$ cat config.mk
export PLATFORM = asap7
export DESIGN_NAME = div_seq
export DESIGN_NICKNAME = d
export VERILOG_FILES = /design/src/rtl/div_pkg.sv /design/src/rtl/div_step.sv /design/src/rtl/div_seq.sv
export SDC_FILE = /design/constraint.sdc
export NUM_CORES = 1
export LEC_CHECK = 0
export ABC_CLOCK_PERIOD_IN_PS = 576
export BUFFER_PORTS_ARGS = -buffer_cell BUFx2_ASAP7_75t_R
export CORE_ASPECT_RATIO = 1.4
export CORE_MARGIN = 1
export CORE_UTILIZATION = 40
export CORNER = BC
export CTS_CLUSTER_SIZE = 28
export DETAILED_ROUTE_END_ITERATION = 7
export PLACE_DENSITY = 0.6
export SYNTH_ARGS = -nofsm -noshare
export SYNTH_HDL_FRONTEND = slang
export SYNTH_SLANG_ARGS = --single-unit
$ cat constraint.sdc
# times in ps, capacitances in fF
create_clock -name clk -period 576 [get_ports clk]
set_input_delay 115.2 -clock clk [delete_from_list [all_inputs] [get_ports clk]]
set_output_delay 115.2 -clock clk [all_outputs]
set_load 3 [all_outputs]
$ cat src/rtl/div_pkg.sv
// rtl/div_pkg.sv - shared FSM state type and default width for the sequential divider
package div_pkg;

  localparam int DIV_WIDTH_DEF = 32;

  typedef enum logic [1:0] {
    IDLE = 2'd0,
    CALC = 2'd1,
    FIX  = 2'd2,
    DONE = 2'd3
  } div_state_t;

endpackage

$ cat src/rtl/div_step.sv
// rtl/div_step.sv - one combinational restoring-division iteration
module div_step
  import div_pkg::*;
#(
  parameter int WIDTH = DIV_WIDTH_DEF
) (
  input  logic [WIDTH-1:0] rem_in,
  input  logic [WIDTH-1:0] divisor,
  input  logic             dividend_bit,
  output logic [WIDTH-1:0] rem_out,
  output logic             q_bit
);

  logic [WIDTH:0] shifted;
  logic [WIDTH:0] diff;

  // rem_in < divisor keeps shifted < 2*divisor, so bit WIDTH of the difference is the borrow
  assign shifted = {rem_in, dividend_bit};
  assign diff    = shifted - {1'b0, divisor};
  assign q_bit   = ~diff[WIDTH];
  assign rem_out = diff[WIDTH] ? shifted[WIDTH-1:0] : diff[WIDTH-1:0];

endmodule

$ cat src/rtl/div_seq.sv
// rtl/div_seq.sv - restoring sequential divider, one quotient bit per cycle; DIV_SIGNED_EN enables signed operation
module div_seq
  import div_pkg::*;
#(
  parameter int WIDTH = DIV_WIDTH_DEF
) (
  input  logic             clk,
  input  logic             reset,
  input  logic             div_control,
  input  logic             signed_op,
  input  logic [WIDTH-1:0] a,
  input  logic [WIDTH-1:0] b,
  output logic [WIDTH-1:0] high,
  output logic [WIDTH-1:0] low,
  output logic             busy,
  output logic             done,
  output logic             div_zero
);

  localparam int CNT_W = $clog2(WIDTH);

  div_state_t       state;
  logic [CNT_W-1:0] cnt;
  logic [WIDTH-1:0] rem;
  logic [WIDTH-1:0] quo;
  logic [WIDTH-1:0] dvs;
  logic [WIDTH-1:0] rem_nxt;
  logic             q_bit;
  logic [WIDTH-1:0] a_mag;
  logic [WIDTH-1:0] b_mag;

`ifdef DIV_SIGNED_EN
  logic neg_q;
  logic neg_r;
  logic a_neg;
  logic b_neg;

  assign a_neg = signed_op & a[WIDTH-1];
  assign b_neg = signed_op & b[WIDTH-1];
  assign a_mag = a_neg ? -a : a;
  assign b_mag = b_neg ? -b : b;
`else
  logic unused_signed_op;

  assign unused_signed_op = signed_op;
  assign a_mag = a;
  assign b_mag = b;
`endif

  // quo starts as the dividend magnitude and is shifted out MSB-first while quotient bits shift in
  div_step #(.WIDTH(WIDTH)) u_step (
    .rem_in      (rem),
    .divisor     (dvs),
    .dividend_bit(quo[WIDTH-1]),
    .rem_out     (rem_nxt),
    .q_bit       (q_bit)
  );

  always_ff @(posedge clk or posedge reset) begin
    if (reset) begin
      state    <= IDLE;
      cnt      <= '0;
      rem      <= '0;
      quo      <= '0;
      dvs      <= '0;
      high     <= '0;
      low      <= '0;
      busy     <= 1'b0;
      done     <= 1'b0;
      div_zero <= 1'b0;
`ifdef DIV_SIGNED_EN
      neg_q    <= 1'b0;
      neg_r    <= 1'b0;
`endif
    end else begin
      done <= 1'b0;
      case (state)
        IDLE: begin
          if (div_control) begin
            if (b == '0) begin
              div_zero <= 1'b1;
              state    <= DONE;
            end else begin
              div_zero <= 1'b0;
              quo      <= a_mag;
              dvs      <= b_mag;
              rem      <= '0;
              cnt      <= CNT_W'(WIDTH - 1);
              busy     <= 1'b1;
`ifdef DIV_SIGNED_EN
              neg_q    <= a_neg ^ b_neg;
              neg_r    <= a_neg;
`endif
              state    <= CALC;
            end
          end
        end
        CALC: begin
          rem <= rem_nxt;
          quo <= {quo[WIDTH-2:0], q_bit};
          if (cnt == '0) state <= FIX;
          else cnt <= cnt - 1'b1;
        end
        FIX: begin
`ifdef DIV_SIGNED_EN
          high <= neg_q ? -quo : quo;
          low  <= neg_r ? -rem : rem;
`else
          high <= quo;
          low  <= rem;
`endif
          busy  <= 1'b0;
          state <= DONE;
        end
        DONE: begin
          done  <= 1'b1;
          state <= IDLE;
        end
      endcase
    end
  end

endmodule

Yosys cells after proc, flatten, opt, wreduce, memory -nomap -nowiden
Cells that the tools add are included.
{ "totals": {"register_bits": 170, "inputBits": 68, "output_inout_bits": 67, "word_cells": 52} }
{ "op_classes": {"add_sub_neg": 2, "n_eq_ne": 7, "mux": 20, "bitwise": 2, "reduce_logical": 11} }
{ "ops": {"columns": ["operator", "n"], "rows": [
  ["32-bit 2-to-1 mux", 5],
  ["32-bit case mux with 2 select lines", 2],
  ["33-bit by 32-bit subtractor with 33-bit output", 1],
  ["32-bit zero test", 1],
  ["5-bit 2-to-1 mux", 3],
  ["5-bit case mux with 2 select lines", 1],
  ["3-bit AND reduction", 3],
  ["2-bit inequality test (second input constant)", 4],
  ["2-bit case mux with 4 select lines", 1],
  ["2-bit 2-to-1 mux", 3],
  ["5-bit zero test", 1],
  ["5-bit by 1-bit subtractor with 5-bit output (second input constant)", 1],
  ["2-bit == test (second input constant)", 2],
  ["1-bit 2-to-1 mux", 4],
  ["2-bit AND reduction", 2],
  ["4-bit AND reduction", 1],
  ["2-bit nonzero test", 2],
  ["2-bit by 1-bit == test with 1-bit output (second input constant)", 1],
  ["2-bit zero test", 1],
  ["1-bit NOT", 2],
  ["1-bit case mux with 2 select lines", 1]
]} }

Depth between registers and ports, before layout
Gate-level depths: netlist (run 1).
{ "logic_depth": {"depth_word": 4, "depth_mapped": 12, "ltp_nobuf": 11} }

Hierarchy
A second synthesis (run 1) with hierarchy kept.
{ "hier_totals": {"cells_unflattened": 1414, "hier_area_um2": 182.221} }
{ "modules_own_cells": {"columns": ["module", "instances", "cells_each", "area_each_um2", "seq_area_each_um2"], "rows": [
  ["div_seq", 1, 961, 132.649, 64.444],
  ["div_step", 1, 453, 49.572, 0.000]
]} }

Least setup slack after synthesis (run 1)
Ideal clock, no wire load.
{ "synth_path": {"path_kind": "input -> register", "startpoint": "in b[13]", "endpoint": "reg quo[10]", "setup_time_ps": 15.2, "arrival_ps": 311.0, "t_required_ps": 560.8, "slack_ps": 249.8, "cell_stages": 8, "path_buffers": 1, "path_cell_list": "OR4x1 OR5x1 OR4x1 AND2x2 OA21x2 BUFx2 OA211x2 AOI21x1"} }
{ "synth_between": {"elab_chain_len": 3} }
{ "synth_lines": {"columns": ["element", "line_no", "rtl"], "rows": [
  ["start, declared", "div_seq.sv:12", "input logic [WIDTH-1:0] b,"],
  ["32-bit zero test", "div_seq.sv:80", "if (b == '0) begin"],
  ["2-bit inequality test (no source line)", null, null],
  ["3-bit AND reduction (no source line)", null, null],
  ["end signal, assigned", "div_seq.sv:85", "quo <= a_mag;"],
  ["end signal, assigned", "div_seq.sv:100", "quo <= {quo[WIDTH-2:0], q_bit};"],
  ["end, declared", "div_seq.sv:25", "logic [WIDTH-1:0] quo;"]
]} }
Every way passes these cells.
A chain may end at the register's enable or synchronous reset.

Worst setup path in the final report (run 1)
{ "layout_path": {"startpoint": "reg quo[31]", "endpoint": "reg rem[10]"} }
{ "layout_between": {"elab_chain_len": 3} }
{ "layout_lines": {"columns": ["element", "line_no", "rtl"], "rows": [
  ["33-bit by 32-bit subtractor with 33-bit output", "div_step.sv:19", "assign diff = shifted - {1'b0, divisor};"],
  ["32-bit 2-to-1 mux", "div_step.sv:21", "assign rem_out = diff[WIDTH] ? shifted[WIDTH-1:0] : diff[WIDTH-1:0];"],
  ["32-bit case mux with 2 select lines", "div_seq.sv:77", "case (state)"],
  ["end signal, assigned", "div_seq.sv:99", "rem <= rem_nxt;"],
  ["end, declared", "div_seq.sv:24", "logic [WIDTH-1:0] rem;"]
]} }
Every way passes these cells.

==> flow_metrics.py, run 1 <==
metrics = {
    "floorplan": {
        "start_util_pct": 40.3,
        "num_io_pins": 135,
        "die_y_um": 25.1,
        "rows": 85,
        "dieWidth_um": 18.5,
        "die_area_sq_um": 463,
        "coreArea_sq_um": 377,
    },
    "sta": {
        "finalSetupViolations": 0,
        "post-route-min-period_ps": 397,
        "max_freq_mhz": 2520,
        "worstMarginPinSlew_ps": 192,
        "fin_skew_ps": 6.70,
        "min_period_over_period_pct": 68.9,
        "timing.hold.ws_ps": 43.0,
        "final-hold-violation-count": 0,
        "final_max_slew_viol_count": 0,
        "setup_total_negative_slack_ps": 0,
        "relSlewSlack_pct": 40.1,
        "rsz0062_at_grt": "false",
    },
    "logic_synthesis": {
        "netlist_instances": 1076,
        "synth_area_leaders": "DFFASRHQNx1, OA21x2, NAND2x1",
        "yosysTopAreaCell": "DFFASRHQNx1",
        "syn_avg_cell_area_sq_um": 0.141,
        "ys_ff_latch": 170,
        "syn_area_sq_um": 152,
        "synth-main-ff-cell": "DFFASRHQNx1",
        "synth_cell_types": 37,
        "synth_async_sr_flop_share_pct": 100,
        "yosys_warnings": 1,
        "ys_seq_area_share_pct": 42.4,
        "yosys.area.top_type_share_pct": 42.4,
    },
    "layout": {
        "utilization_pct": 47.3,
        "area_growth_pct": 17.2,
        "final_cells": 1530,
        "drive_above_1_share_pct": 37.1,
        "finalNetCount": 1416,
        "layout_common_cells": "DFFASRHQNx1, TIEHIx1, BUFx2",
        "num_antenna_cells": 0,
    },
    "routing": {
        "first_iter_violations": 340,
        "vias_per_cell": 7.17,
        "ant_nets": 0,
        "drt-pass1-iter-count": 4,
        "totalWireLength_um": 3430,
        "vias": 10976,
        "drc": 0,
        "routedWlPerCell_um": 2.24,
    },
    "grt": {
        "overflow": 0,
        "first_global_vias": 10128,
        "globalRouteTotalUtil_pct": 8.99,
        "grt_pass1_wl_um": 5310,
        "grt_max_degree": 67,
    },
    "status": {
        "status": "finished clean",
    },
    "worst_setup_path": {
        "start_kind": "flop",
        "cp.arrival_ps": 450,
        "cp_max_fo": 51,
        "cp_data_required_time_ps": 630,
        "critPathKind": "reg2reg",
        "worstSetupEndpointType": "flop",
    },
    "clocking": {
        "cts_resized": 0,
        "clkTransAtPathRegs_ps": 12,
        "clkSinkCount": 170,
        "cts_hold_buf": 0,
        "numCtsBuffers": 17,
        "cts_tree": "built",
        "htree_levels": 4,
        "insertion_delay_ps": 63,
        "clk_path_buf_depth": 2,
        "clockRootBuffer": "BUFx8",
        "postCtsSetupBuffers": 0,
    },
    "place": {
        "port_buffers": 133,
        "place_congestion": 0.570,
        "dp_hpwl_um": 2460,
        "dp.cells": 1498,
    },
    "pwr": {
        "max-vdd-ir-drop_mv": 6.30,
        "powerDensity_mw_per_mm2": 17800,
        "design_power_total_mw": 3.17,
        "p_leak_nw": 96.4,
    },
    "job": {
        "drv_cap": 0,
    },
    "worst_hold_path": {
        "hp-class": "reg2reg",
    },
}
## cell usage after synthesis, types with 5 or more instances
cell           n
DFFASRHQNx1  170
INVx1        124
OA21x2       123
NAND2x1      100
OR3x1         64
AND2x2        59
OA211x2       55
BUFx2         52
AO21x1        49
XNOR2x2       45
AOI21x1       36
AO32x1        32
AND3x1        28
OAI21x1       24
OR2x2         13
MAJx2         12
AO221x1       11
XOR2x2        10
BUFx3          8
NOR2x1         8
OR4x1          7
AND4x1         6
AO22x1         6
AOI211x1       6
OR5x1          5
## cell families after synthesis
family | synth area share [%]
compound gates | 26.1
flops | 42.4
fa+ha+maj | 1.17
simple gates | 17.5
buf+inv | 6.52
other cells | 0.0288
xor+xnor | 6.26
## registers in the layout, indices dropped and copies added, names as in the netlist
signal    count
busy          1
rem          32
div_zero      1
done          1
dvs          32
quo          32
high         32
low          32
cnt           5
state         2
## layer usage
metal | wire, um | track usage (%) | up-vias
M1 | - | - | 4090
M2 | 1310 | 19.8 | 6314
M3 | 1790 | 19.5 | 497
M4 | 240 | 2.15 | 75
M5 | 86 | 2.17 | 0
M6 | 0 | 0 | 0
M7 | 0 | 0 | -
## cell type report
class,count,area (sq um)
clock buffer,21,6.12
clock inverter,11,1.22
fill,1977,199
inverter,124,5.45
multi-input combinational,721,77.7
sequential,170,64.4
tap,170,4.96
tie,170,7.44
timing repair buffer,143,10.9
## power by group
| part | switching (mW) | internal (mW) | leakage, nW |
|---|---|---|---|
| clock network | 0.206 | 0.316 | 6.90 |
| logic | 0.854 | 0.807 | 69.4 |
| registers | 0.217 | 0.766 | 20.0 |
## metrics by stage
stage,cell area [sq um],setup WS [ps]
after global placement,171,156
after detailed placement,171,158
after global routing,178,168
after floorplan,159,141
final,178,179
after CTS,178,188
## final timing paths
kind,startpoint,depth (start not counted),endpoint,slack [ps]
worst max-delay path,quo[31],10,rem[10],179
worst min-delay path,quo[20],1,quo[20],43
worst max register to register,quo[31],10,rem[10],179
worst min register to register,quo[20],1,quo[20],43
max in group asynchronous,reset,3,quo[16],377
min in group asynchronous,reset,2,high[2],76
## worst max-delay path, cell delays in order (launching register included)
cell,delay [ps]
DFFASRHQNx1,53
AND2x2,24
FAx1,23
MAJx2,24
OA211x2,23
OA211x2,24
OA31x2,26
AO211x2,26
XNOR2x2,76
OR3x1,41
AO32x1,22
Power figures use the tool's default switching activity.
==> inputs of run 2 (changes only) <==
--- a/config.mk
+++ b/config.mk
@@ -5,7 +5,7 @@
 export SDC_FILE = /design/constraint.sdc
 export NUM_CORES = 1
 export LEC_CHECK = 0
-export ABC_CLOCK_PERIOD_IN_PS = 576
+export ABC_CLOCK_PERIOD_IN_PS = 340
 export BUFFER_PORTS_ARGS = -buffer_cell BUFx2_ASAP7_75t_R
 export CORE_ASPECT_RATIO = 1.4
 export CORE_MARGIN = 1
@@ -13,7 +13,7 @@
 export CORNER = BC
 export CTS_CLUSTER_SIZE = 28
 export DETAILED_ROUTE_END_ITERATION = 7
-export PLACE_DENSITY = 0.6
+export PLACE_DENSITY = 0.62
 export SYNTH_ARGS = -nofsm -noshare
 export SYNTH_HDL_FRONTEND = slang
 export SYNTH_SLANG_ARGS = --single-unit
==> constraint.sdc (replaced) <==
# times in ps, capacitances in fF
create_clock -name clk -period 340 [get_ports clk]
set_input_delay 68 -clock clk [delete_from_list [all_inputs] [get_ports clk]]
set_output_delay 68 -clock clk [all_outputs]
set_load 3 [all_outputs]
==> run 2 against run 1 <==
Sequential power grew 63%. Hold slack got worse by 24 ps. Via count up 1.3%. Critical path depth increased by 2. Die area unchanged. Final area is 2.9% higher. Final cell count increased by 1.9%. Clock power rose by 72%. Register-to-register slack got worse by 170 ps. Sequential share of layout area is 1.0 points lower. Wire length decreased by 0.20%. Combinational power increased by 79%.
==> flow_metrics.py, run 2 (synthesized netlist as in run 1, its figures left out) <==
metrics = {
    "routing": {
        "totalWireLength_um": 3420,
        "wl_m2_um": 1230,
        "ant_nets": 0,
        "dr_wl_m3_um": 1840,
        "drc": 0,
        "vias": 11114,
        "drt-pass1-iter-count": 4,
        "first_iter_violations": 216,
        "vias_per_cell": 7.13,
        "routedWlPerCell_um": 2.20,
        "wl_m4_um": 281,
    },
    "layout": {
        "finalNetCount": 1445,
        "num_antenna_cells": 0,
        "area_growth_pct": 20.7,
        "area.sequential_sq_um": 64.4,
        "final_cells": 1559,
        "drive_above_1_share_pct": 38.4,
        "design_area_sq_um": 183,
        "n_fill_cell": 2046,
        "multi_input_area_sq_um": 77.7,
        "utilization_pct": 48.7,
        "layout_common_cells": "DFFASRHQNx1, TIEHIx1, BUFx2",
    },
    "floorplan": {
        "rows": 85,
        "dieWidth_um": 18.5,
        "die_area_sq_um": 463,
        "num_io_pins": 135,
        "die_y_um": 25.1,
        "coreArea_sq_um": 377,
        "start_util_pct": 40.3,
    },
    "sta": {
        "final-hold-violation-count": 0,
        "setup_total_negative_slack_ps": 0,
        "relSlewSlack_pct": 57.1,
        "max_freq_mhz": 3010,
        "post-route-min-period_ps": 332,
        "setup_slack_ps": 7.91,
        "min_period_over_period_pct": 97.7,
        "fin_skew_ps": 8.35,
        "worstMarginPinSlew_ps": 137,
        "timing.hold.ws_ps": 18.6,
        "final_max_slew_viol_count": 0,
        "finalSetupViolations": 0,
    },
    "pwr": {
        "comb_power_share_pct": 54.3,
        "max-vdd-ir-drop_mv": 12.2,
        "powerDensity_mw_per_mm2": 29900,
        "power.switching_mw": 2.24,
        "p_seq_share_pct": 29.2,
        "p_int_mw": 3.24,
        "switching_share_pct": 40.9,
        "p_leak_nw": 99.8,
        "pwr-share-clk_pct": 16.4,
        "design_power_total_mw": 5.47,
    },
    "worst_setup_path": {
        "worstSetupEndpointType": "flop",
        "cp_max_fo": 26,
        "rr_worst_depth": 12,
        "start_kind": "flop",
        "cp.arrival_ps": 386,
        "critPathKind": "reg2reg",
        "cp_data_required_time_ps": 394,
        "ff2ff_setup_slack_ps": 8,
    },
    "place": {
        "dp_hpwl_um": 2540,
        "dp.cells": 1522,
        "dp_slack_ps": 5.90,
        "port_buffers": 133,
        "place_congestion": 0.556,
        "post_dp_cell_area_sq_um": 173,
    },
    "job": {
        "drv_cap": 0,
    },
    "clocking": {
        "cts_hold_buf": 0,
        "numCtsBuffers": 17,
        "clkSinkCount": 170,
        "insertion_delay_ps": 64,
        "clk_path_buf_depth": 2,
        "cts_tree": "built",
        "clockRootBuffer": "BUFx8",
        "clkTransAtPathRegs_ps": 12,
        "htree_levels": 4,
    },
    "grt": {
        "first_global_vias": 10247,
        "grt_pass1_wl_um": 5310,
        "busiest_layer": "M3",
        "globalRouteTotalUtil_pct": 8.98,
        "m3_usage_pct": 20.0,
        "grt_max_degree": 63,
        "grtUsagem4_pct": 2.42,
        "overflow": 0,
        "gr-usage-m2_pct": 19.1,
    },
    "worst_hold_path": {
        "hp-class": "in2reg",
        "holdPathStages": 3,
    },
    "status": {
        "status": "finished clean",
    },
}
run 2: timing repair:
item | CTS | global route
gates resized for setup | 0 | 1
setup buffers | 0 | 5
endpoints found under the setup margin | 0 | 16
run 2: final timing paths:
path / from / endpoint
setup reg to reg: dvs[0] / rem[12]
hold reg to reg: quo[20] / quo[20]
setup / recovery: dvs[0] / rem[12]
hold / removal: b[17] / dvs[17]
min in group asynchronous: reset / high[26]
max in group asynchronous: reset / dvs[24]
run 2: worst max-delay path, cell delays in order, from the launching register on:
cell and delay (ps):
DFFASRHQNx1 43, INVx1 9, AND2x2 17, FAx1 23
MAJx2 27, OA211x2 21, OA211x2 22, OA31x2 23
AO211x2 25, XNOR2x2 29, BUFx6f 18, OR3x1 28
AO32x1 21
run 2: cell type report:
cell class	count	area share, %
multi-input cells	721	42.3
flip-flops and latches	170	35.1
repair buffers	172	7.62
tie cells	170	4.05
inverters	124	2.97
clock buffers	17	2.89
well taps	170	2.70
clock inverters	15	2.27
run 2: power by group through the flow:
stage | registers [mW] | logic [mW] | clock network (mW)
after floorplan | 1.59 | 2.52 | 0
after global placement | 1.62 | 2.94 | 0
after detailed placement | 1.62 | 2.96 | 0
after CTS | 1.61 | 2.97 | 0.909
after global routing | 1.63 | 3.11 | 0.934
final | 1.60 | 2.97 | 0.899
run 2: metal layers:
layer / up-vias / part of all wire, %
M1: 4148 / -
M2: 6363 / 36
M3: 534 / 54
M4: 69 / 8.2
M5: 0 / 2.0
M6: 0 / 0
M7: - / 0
==> inputs of run 3 (changes only) <==
--- a/config.mk
+++ b/config.mk
@@ -11,6 +11,7 @@
 export CORE_MARGIN = 1
 export CORE_UTILIZATION = 40
 export CORNER = BC
+export CTS_BUF_LIST = BUFx2_ASAP7_75t_R
 export CTS_CLUSTER_SIZE = 28
 export DETAILED_ROUTE_END_ITERATION = 7
 export PLACE_DENSITY = 0.62
==> run 3 against run 2 <==
Register-to-register slack worse by 5 ps. Hold slack lost 10 ps. Sequential share of layout area rose by 0.77 points. Via count increased by 0.13%. Worst setup slack got worse by 5.3 ps.
==> flow_metrics.py, run 3 (synthesized netlist as in run 1, its figures left out) <==
metrics = {
    "routing": {
        "drt-pass1-iter-count": 4,
        "first_iter_violations": 220,
        "vias": 11128,
        "drc": 0,
        "vias_per_cell": 7.13,
        "ant_nets": 0,
        "routedWlPerCell_um": 2.19,
        "totalWireLength_um": 3420,
    },
    "worst_setup_path": {
        "start_kind": "flop",
        "cp.arrival_ps": 403,
        "critPathKind": "reg2reg",
        "rr_startpoint": "dvs[0]",
        "cp_data_required_time_ps": 405,
        "ff2ff_setup_slack_ps": 3,
        "r2r_end": "rem[12]",
        "critPathLaunch": "dvs[0]",
        "rr_worst_depth": 12,
        "cp_max_fo": 26,
        "worstSetupEndpointType": "flop",
        "endpoint": "rem[12]",
    },
    "grt": {
        "grt_pass1_wl_um": 5320,
        "globalRouteTotalUtil_pct": 9.00,
        "overflow": 0,
        "grt_max_degree": 63,
        "first_global_vias": 10285,
    },
    "floorplan": {
        "start_util_pct": 40.3,
        "die_y_um": 25.1,
        "num_io_pins": 135,
        "rows": 85,
        "dieWidth_um": 18.5,
        "die_area_sq_um": 463,
        "coreArea_sq_um": 377,
    },
    "clocking": {
        "clkSinkCount": 170,
        "numCtsBuffers": 17,
        "clkTransAtPathRegs_ps": 40,
        "clk_path_buf_depth": 2,
        "htree_levels": 4,
        "insertion_delay_ps": 70,
        "clockRootBuffer": "BUFx2",
        "cts_tree": "built",
    },
    "layout": {
        "num_antenna_cells": 0,
        "area_growth_pct": 18.1,
        "drive_above_1_share_pct": 38.4,
        "utilization_pct": 47.6,
        "layout_common_cells": "DFFASRHQNx1, TIEHIx1, BUFx2",
        "finalNetCount": 1446,
    },
    "pwr": {
        "p_int_mw": 2.86,
        "p_seq_share_pct": 31.6,
        "switching_share_pct": 43.3,
        "max-vdd-ir-drop_mv": 9.98,
        "p_leak_nw": 95.3,
        "pwr-share-clk_pct": 9.4,
        "power.switching_mw": 2.18,
        "powerDensity_mw_per_mm2": 28100,
        "comb_power_share_pct": 59.0,
    },
    "place": {
        "place_congestion": 0.556,
        "dp_hpwl_um": 2540,
        "port_buffers": 133,
    },
    "sta": {
        "min_period_over_period_pct": 99.2,
        "rsz0062_at_grt": "true",
        "final_max_slew_viol_count": 0,
        "final-hold-violation-count": 0,
        "max_freq_mhz": 2960,
        "post-route-min-period_ps": 337,
        "worstMarginPinSlew_ps": 138,
        "relSlewSlack_pct": 56.8,
        "fin_skew_ps": 7.53,
        "timing.hold.ws_ps": 8.44,
        "finalSetupViolations": 0,
    },
    "worst_hold_path": {
        "min_from": "b[4]",
        "hp-class": "in2reg",
    },
    "status": {
        "status": "finished clean",
    },
    "job": {
        "drv_cap": 0,
    },
}
==> run 3: area by class of cell <==
cell class              count  area (sq um)
flip-flops and latches    170          64.4
fillers                  2066           197
well taps                 170          4.96
clock inverters            15          4.16
inverters                 124          5.45
clock buffers              17          1.24
repair buffers            173          14.1
tie cells                 170          7.44
multi-input cells         721          77.7
==> run 3: worst min path at each step <==
stage / end / slack, ps / depth (start not counted)
5_1_grt: dvs[4] / 0.6 / 3
3_5_place_dp: quo[20] / 43 / 1
2_1_floorplan: quo[30] / 41 / 1
3_3_place_gp: quo[5] / 43 / 1
6_report: dvs[4] / 8 / 3
4_1_cts: dvs[17] / 4 / 3
==> run 3: layer usage <==
| layer | up-vias | GRT usage (%) | routed length, um |
|---|---|---|---|
| M7 | - | 0 | 0 |
| M2 | 6389 | 19.3 | 1260 |
| M6 | 0 | 0 | 0 |
| M3 | 517 | 19.9 | 1830 |
| M1 | 4149 | - | - |
| M5 | 0 | 1.94 | 75 |
| M4 | 73 | 2.31 | 258 |
==> run 3: worst max-delay path: stages (launching register included) <==
cell and delay (ps):
DFFASRHQNx1 49, INVx1 9, AND2x2 17, FAx1 23
MAJx2 27, OA211x2 21, OA211x2 22, OA31x2 23
AO211x2 24, XNOR2x2 31, BUFx6f 19, OR3x1 28
AO32x1 21
==> run 3: what timing repair did <==
item,in CTS,in global routing
pin swaps,0,12
setup buffers,1,4
endpoints found under the hold margin,0,1
setup endpoints to repair,2,16
gates resized for setup,0,2
hold buffers,0,1
==> run 3: metrics by stage <==
| stage | power [mW] | cells | setup WS, ps | setup TNS (ps) | cell area (sq um) |
|---|---|---|---|---|---|
| global placement | 4.56 | 1522 | 9.31 | 0 | 173 |
| CTS | 5.05 | 1555 | 3.32 | 0 | 179 |
| global route | 5.24 | 1560 | -0.673 | -1.47 | 179 |
| finish | 5.04 | 1560 | 2.58 | 0 | 179 |
| floorplan | 4.10 | 1245 | 34.4 | 0 | 159 |
| detailed placement | 4.58 | 1522 | 5.90 | 0 | 173 |
==> run 3: power groups by stage <==
stage	Clock [mW]	Combinational [mW]	Sequential, mW
3_5_place_dp	0	2.96	1.62
6_report	0.472	2.98	1.59
2_1_floorplan	0	2.52	1.59
5_1_grt	0.507	3.11	1.62
4_1_cts	0.483	2.97	1.60
3_3_place_gp	0	2.94	1.62
